**config.mk**
```make
export PLATFORM = asap7
export DESIGN_NAME = coin_acceptor_flat
export DESIGN_NICKNAME = d
export VERILOG_FILES = /design/src/rtl/coin_acceptor_if.sv /design/src/rtl/coin_acceptor.sv /design/src/flat_wrapper.sv
export SDC_FILE = /design/constraint.sdc
export NUM_CORES = 1
export LEC_CHECK = 0
export BUFFER_PORTS_ARGS = -buffer_cell BUFx2_ASAP7_75t_R
export CAP_MARGIN = 20
export CORE_UTILIZATION = 31
export CORNER = WC
export DETAILED_ROUTE_END_ITERATION = 12
export PLACE_DENSITY_LB_ADDON = 0.1
export SYNTH_ARGS = -nofsm -noshare
export SYNTH_HDL_FRONTEND = slang
export SYNTH_SLANG_ARGS = --single-unit
export TNS_END_PERCENT = 50
```
**constraint.sdc**
```tcl
# times in ps, capacitances in fF
create_clock -name clk -period 570 [get_ports clk]
set_input_delay 171 -clock clk [delete_from_list [all_inputs] [get_ports clk]]
set_output_delay 171 -clock clk [all_outputs]
set_load 1 [all_outputs]
```
**src/rtl/coin_acceptor_if.sv**
```systemverilog
// Coin-path signals between the chute sensors / machine control and the coin acceptor.
interface coin_acceptor_if #(
    parameter int CNT_W = 8
);
    logic             sense_5;
    logic             sense_10;
    logic             inhibit;
    logic [1:0]       coin;
    logic             reject;
    logic [CNT_W-1:0] coin_count;
    logic             busy;

    modport master (
        output sense_5, sense_10, inhibit,
        input  coin, reject, coin_count, busy
    );

    modport slave (
        input  sense_5, sense_10, inhibit,
        output coin, reject, coin_count, busy
    );
endinterface

```
**src/rtl/coin_acceptor.sv**
```systemverilog
// Synchronises and debounces the two chute sensors and emits one coin code or reject per insertion.
// state        | meaning
// IDLE         | no insertion in progress, waiting for a nonzero sample
// DEBOUNCE     | candidate captured, counting consecutive matching samples
// WAIT_RELEASE | insertion classified, waiting for a qualified all-clear
module coin_acceptor #(
    parameter int DEBOUNCE_CYCLES = 4,
    parameter int CNT_W           = 8
) (
    input logic             clk,
    input logic             rst,
    coin_acceptor_if.slave  bus
);
    typedef enum logic [1:0] {IDLE, DEBOUNCE, WAIT_RELEASE} state_t;

    localparam logic [7:0]       DB_LEN  = 8'(DEBOUNCE_CYCLES);
    localparam logic [CNT_W-1:0] CNT_MAX = '1;

    state_t           state, state_nx;
    logic [1:0]       sync_1, s;
    logic [1:0]       cand, cand_nx;
    logic [7:0]       cnt, cnt_nx, cnt_inc;
    logic             classify;
    logic [1:0]       coin_q, coin_nx;
    logic             reject_q, reject_nx;
    logic [CNT_W-1:0] count_q, count_nx;
    logic             busy_q;

    assign cnt_inc = cnt + 8'd1;

    always_ff @(posedge clk or negedge rst) begin
        if (!rst) begin
            sync_1   <= 2'b00;
            s        <= 2'b00;
            state    <= IDLE;
            cand     <= 2'b00;
            cnt      <= 8'd0;
            coin_q   <= 2'b00;
            reject_q <= 1'b0;
            count_q  <= '0;
            busy_q   <= 1'b0;
        end else begin
            sync_1   <= {bus.sense_10, bus.sense_5};
            s        <= sync_1;
            state    <= state_nx;
            cand     <= cand_nx;
            cnt      <= cnt_nx;
            coin_q   <= coin_nx;
            reject_q <= reject_nx;
            count_q  <= count_nx;
            busy_q   <= (state_nx != IDLE);
        end
    end

    always_comb begin
        state_nx = state;
        cand_nx  = cand;
        cnt_nx   = cnt;
        classify = 1'b0;
        case (state)
            IDLE: begin
                if (s != 2'b00) begin
                    cand_nx = s;
                    // A one-sample debounce qualifies on the capture edge itself.
                    if (DB_LEN == 8'd1) begin
                        classify = 1'b1;
                        cnt_nx   = 8'd0;
                        state_nx = WAIT_RELEASE;
                    end else begin
                        cnt_nx   = 8'd1;
                        state_nx = DEBOUNCE;
                    end
                end
            end
            DEBOUNCE: begin
                if (s != cand) begin
                    cnt_nx   = 8'd0;
                    state_nx = IDLE;
                end else if (cnt_inc == DB_LEN) begin
                    classify = 1'b1;
                    cnt_nx   = 8'd0;
                    state_nx = WAIT_RELEASE;
                end else begin
                    cnt_nx = cnt_inc;
                end
            end
            WAIT_RELEASE: begin
                if (s != 2'b00) begin
                    cnt_nx = 8'd0;
                end else if (cnt_inc == DB_LEN) begin
                    cnt_nx   = 8'd0;
                    state_nx = IDLE;
                end else begin
                    cnt_nx = cnt_inc;
                end
            end
            default: begin
                cnt_nx   = 8'd0;
                state_nx = IDLE;
            end
        endcase
    end

    always_comb begin
        coin_nx   = 2'b00;
        reject_nx = 1'b0;
        count_nx  = count_q;
        if (classify) begin
            if (cand_nx == 2'b11 || bus.inhibit) begin
                reject_nx = 1'b1;
            end else begin
                coin_nx = cand_nx;
                if (count_q != CNT_MAX)
                    count_nx = count_q + 1'b1;
            end
        end
    end

    assign bus.coin       = coin_q;
    assign bus.reject     = reject_q;
    assign bus.coin_count = count_q;
    assign bus.busy       = busy_q;
endmodule
```
**src/flat_wrapper.sv**
```systemverilog
// flat-port wrapper written by rule: the top's interface ports become plain ports
module coin_acceptor_flat 
#(
    parameter int DEBOUNCE_CYCLES = 4,
    parameter int CNT_W           = 8
)
  (clk, rst, bus_sense_5, bus_sense_10, bus_inhibit, bus_coin, bus_reject, bus_coin_count, bus_busy);
  coin_acceptor_if #(.CNT_W(CNT_W)) bus_i ();
  input logic clk;
  input logic rst;
  input wire logic [$bits(bus_i.sense_5)-1:0] bus_sense_5;
  input wire logic [$bits(bus_i.sense_10)-1:0] bus_sense_10;
  input wire logic [$bits(bus_i.inhibit)-1:0] bus_inhibit;
  output wire logic [$bits(bus_i.coin)-1:0] bus_coin;
  output wire logic [$bits(bus_i.reject)-1:0] bus_reject;
  output wire logic [$bits(bus_i.coin_count)-1:0] bus_coin_count;
  output wire logic [$bits(bus_i.busy)-1:0] bus_busy;
  assign bus_i.sense_5 = bus_sense_5;
  assign bus_i.sense_10 = bus_sense_10;
  assign bus_i.inhibit = bus_inhibit;
  assign bus_coin = bus_i.coin;
  assign bus_reject = bus_i.reject;
  assign bus_coin_count = bus_i.coin_count;
  assign bus_busy = bus_i.busy;
  coin_acceptor #(.DEBOUNCE_CYCLES(DEBOUNCE_CYCLES), .CNT_W(CNT_W)) u_core (.clk(clk), .rst(rst), .bus(bus_i));
endmodule
```
==> results.txt <==
----------------------------------------------------
[STA]
  Max-slew violation total from the final report ... 0
  Setup repair after global routing missed its margin ... no
  Worst slew margin relative to its limit ... 40.9%
  Part of the cycle the worst path needs ... 87.0%
  Summed negative setup slack over all endpoints ... 0 ps
  Final setup violating endpoints ... 0
  Fmax ... 2.02 GHz
  Clock Skews ... 8.78 ps
  Slack of the critical path ... 74.2 ps
  Number of hold violations in the final report ... 0
  Final Critical Period ... 496 ps
  Min Hold Slack ... 60.6 ps
  Measured slew at the worst slew-check pin ... 189 ps

[Synth]
  Share of the synthesized area in the top cell type ... 48.0%
  Ys async rst share ... 100%
  Mapped Avg Cell Area ... 0.150 µm²
  Yosys warning count ... 1
  Synth top area cells ... DFFASRHQNx1_ASAP7_75t_R (48%), OAI21x1_ASAP7_75t_R (4.7%), AND2x2_ASAP7_75t_R (4.3%)
  Cell area after synthesis ... 22.1 µm²
  Leading register cell type out of synthesis ... DFFASRHQNx1_ASAP7_75t_R
  Cell taking the most area after synthesis ... DFFASRHQNx1_ASAP7_75t_R
  Proportion of synthesized chip area in sequential cells ... 48.0%
  Number of instances in the synthesized netlist ... 148
  FF+latch count, synth ... 28
  Unique cell type count in the Yosys netlist ... 28

[Clocking]
  Root buffer selected by CTS ... BUFx2_ASAP7_75t_R
  Post-CTS sizing ... 0
  Clock tree from TritonCTS ... done
  Clock insertion delay at the later pin of the skew report ... 78 ps
  Clock tree buffer depth ... 2
  Number of buffers inserted to repair setup after CTS ... 0
  Count of clock tree sinks ... 28
  Clock transition time at the flip-flop clock pins of the worst setup and hold paths ... 75 ps
  Total of hold buffers inserted after clock tree synthesis ... 0
  Total CTS buffers ... 3
  H-tree depth ... 1

[Floorplan]
  Area of the placeable core ... 67.8 µm²
  Number of top-level pins ... 17
  Die outline area ... 109 µm²
  Number of placement rows ... 30
  Die X-Extent ... 10.4 µm
  Initial cell density of the core ... 32.6%
  Y dimension of the die ... 10.4 µm

[Global route]
  Global-route usage over all layers ... 4.28%
  First-pass GRT wire length ... 611 µm
  Pin count of the biggest net entering global routing ... 29
  GR Overflow Total ... 0
  Vias in the first global route ... 1316

[Cells and area]
  Layout area overhead ... 16.5%
  Area taken by flip-flops and latches ... 10.6 µm²
  Number of antenna cells inserted ... 0
  Area used by multi-input combinational logic ... 9.80 µm²
  # nets final ... 194
  Share of final-layout standard cells stronger than drive strength 1 ... 26.1%
  Number of fillers in the final layout ... 334

[Hold path]
  Number of cells on the worst hold path ... 1
  Worst hold path type ... reg -> reg

[Routing]
  Detail Route M4 WL ... 23 µm
  Number of iterations in the first detailed-routing pass ... 3
  Remaining antenna violation count after routing ... 0
  Top Layer Used ... M5
  WL final ... 361 µm
  Ratio of routed vias to standard cells ... 5.60
  Vias post-DR ... 1388
  M2 wire length ... 146 µm
  M3 Wirelength ... 180 µm
  DR WL/cell ... 1.46 µm
  DR DRC count ... 0
  Detailed Route Iter0 Violations ... 26

[Setup path]
  Data required time at the worst endpoint ... 629 ps
  Depth of the worst register-to-register path ... 5
  Worst reg-to-reg setup slack ... 74 ps
  Most prevalent standard cell on the critical path ... OR4x1_ASAP7_75t_R
  Kind of cell with the highest combined delay on the critical path ... simple AND/OR/NAND/NOR gates
  Kind of end point of the critical path ... flop
  CP Data Arrival Time ... 555 ps
  Standard cell with the maximum stage delay on the critical path ... DFFASRHQNx1_ASAP7_75t_R
  Critical path launch point type ... flop
  Worst path max stage delay ... 148 ps
  Ordered list of cells on the worst path ... XOR2x1 > OR4x1 > OR4x1 > OR4x1 > XNOR2x1
  WS Path Type ... reg -> reg
  Highest fanout seen on the critical path ... 9
  WP depth ... 5
  CP bufs+invs ... 0

[Job]
  # Max-Cap Violations ... 0

[Power]
  Static power due to leakage ... 0.231 µW
  Peak VDD IR ... 0.00126 V
  Total power density per cell area ... 5080 nW/µm²

[Place]
  Count of buffers from port buffering ... 16
  Placer's final routability congestion estimate ... 0.546
  Pre-CTS WS ... 77.2 ps
  Half-perimeter wire length after detailed placement ... 275 µm

[Status]
  Run status ... finished, final reports clean

----------------------------------------------------
-- cells in the mapped netlist, types with 3 or more instances --
library cell / n
BUFx2_ASAP7_75t_R: 5
INVx1_ASAP7_75t_R: 20
AND2x2_ASAP7_75t_R: 11
OR4x1_ASAP7_75t_R: 8
AO21x1_ASAP7_75t_R: 7
OAI21x1_ASAP7_75t_R: 9
BUFx6f_ASAP7_75t_R: 3
NOR2x1_ASAP7_75t_R: 9
OA21x2_ASAP7_75t_R: 9
OR2x2_ASAP7_75t_R: 3
OR3x1_ASAP7_75t_R: 9
XNOR2x1_ASAP7_75t_R: 3
DFFASRHQNx1_ASAP7_75t_R: 28
AOI21x1_ASAP7_75t_R: 4
-- flip-flops by register name, summed over array words and instances, names as in the netlist --
register and cells:
u_core.state 2, u_core.bus.reject 1, u_core.sync_1 2, u_core.cnt 8, u_core.bus.coin 2, u_core.bus.coin_count 8, u_core.s 2, u_core.cand 2
u_core.bus.busy 1
-- cell families after synthesis --
| group | share of synthesized area (%) |
|---|---|
| simple gates | 20.0 |
| buf+inv | 7.58 |
| other cells | 0.198 |
| xor+xnor | 6.13 |
| flops | 48.0 |
| compound gates | 18.1 |
-- final timing paths --
check                            startpoint                        to
max in group asynchronous               rst             u_core.cnt[7]
setup / recovery                u_core.s[1]  u_core.bus.coin_count[5]
hold reg to reg            u_core.sync_1[0]               u_core.s[0]
min in group asynchronous               rst  u_core.bus.coin_count[4]
hold / removal             u_core.sync_1[0]               u_core.s[0]
setup reg to reg                u_core.s[1]  u_core.bus.coin_count[5]
-- per-layer routing --
metal | GRT usage [%] | vias to the layer above
M1 | - | 539
M2 | 9.82 | 782
M3 | 8.27 | 55
M4 | 1.29 | 12
M5 | 1.57 | 0
M6 | 0 | 0
M7 | 0 | -
-- where the power goes --
part	internal, µW	leakage [µW]	switching (µW)
clock network	4.95	0.00389	13.7
registers	47.3	0.0634	10.3
logic	26.8	0.164	27.8
-- placed cells by master, fill, tap and decap left out, drive strengths merged, types with 2 or more instances in the layout --
cell type | synthesis | routed
OR3 | 9 | 9
AOI21 | 4 | 4
AND4 | 2 | 2
OR4 | 8 | 8
TIEHI | 1 | 28
BUF | 8 | 20
NOR2 | 9 | 9
AND2 | 11 | 11
NAND2 | 2 | 2
OAI21 | 9 | 9
OA211 | 2 | 2
DFFASRHQN | 28 | 28
OR2 | 3 | 3
XOR2 | 3 | 3
AO221 | 2 | 2
AO21 | 7 | 7
OA21 | 9 | 9
XNOR2 | 5 | 5
INV | 20 | 21
-- layout make-up --
cell class / count / area share (%)
multi-input combinational: 91 / 38.0
sequential: 28 / 41.2
tie: 28 / 4.75
inverter: 20 / 3.39
clock inverter: 1 / 0.283
timing repair buffer: 17 / 4.80
tap: 60 / 6.78
clock buffer: 3 / 0.848
-- worst reg2reg max path, stage delays in order, from the launching register on --
cell,delay (ps)
DFFASRHQNx1_ASAP7_75t_R,148
XOR2x1_ASAP7_75t_R,57
OR4x1_ASAP7_75t_R,68
OR4x1_ASAP7_75t_R,102
OR4x1_ASAP7_75t_R,82
XNOR2x1_ASAP7_75t_R,22
-- per-stage QoR --
stage,area (µm²),power (µW),utilization (%),std cells
2_1_floorplan,23.3,105,-,175
3_3_place_gp,25.5,113,37.6,244
3_5_place_dp,25.5,114,37.6,244
4_1_cts,25.8,133,38.0,248
5_1_grt,25.8,138,38.0,248
6_report,25.8,131,38.0,248
Power figures use the tool's default switching activity.
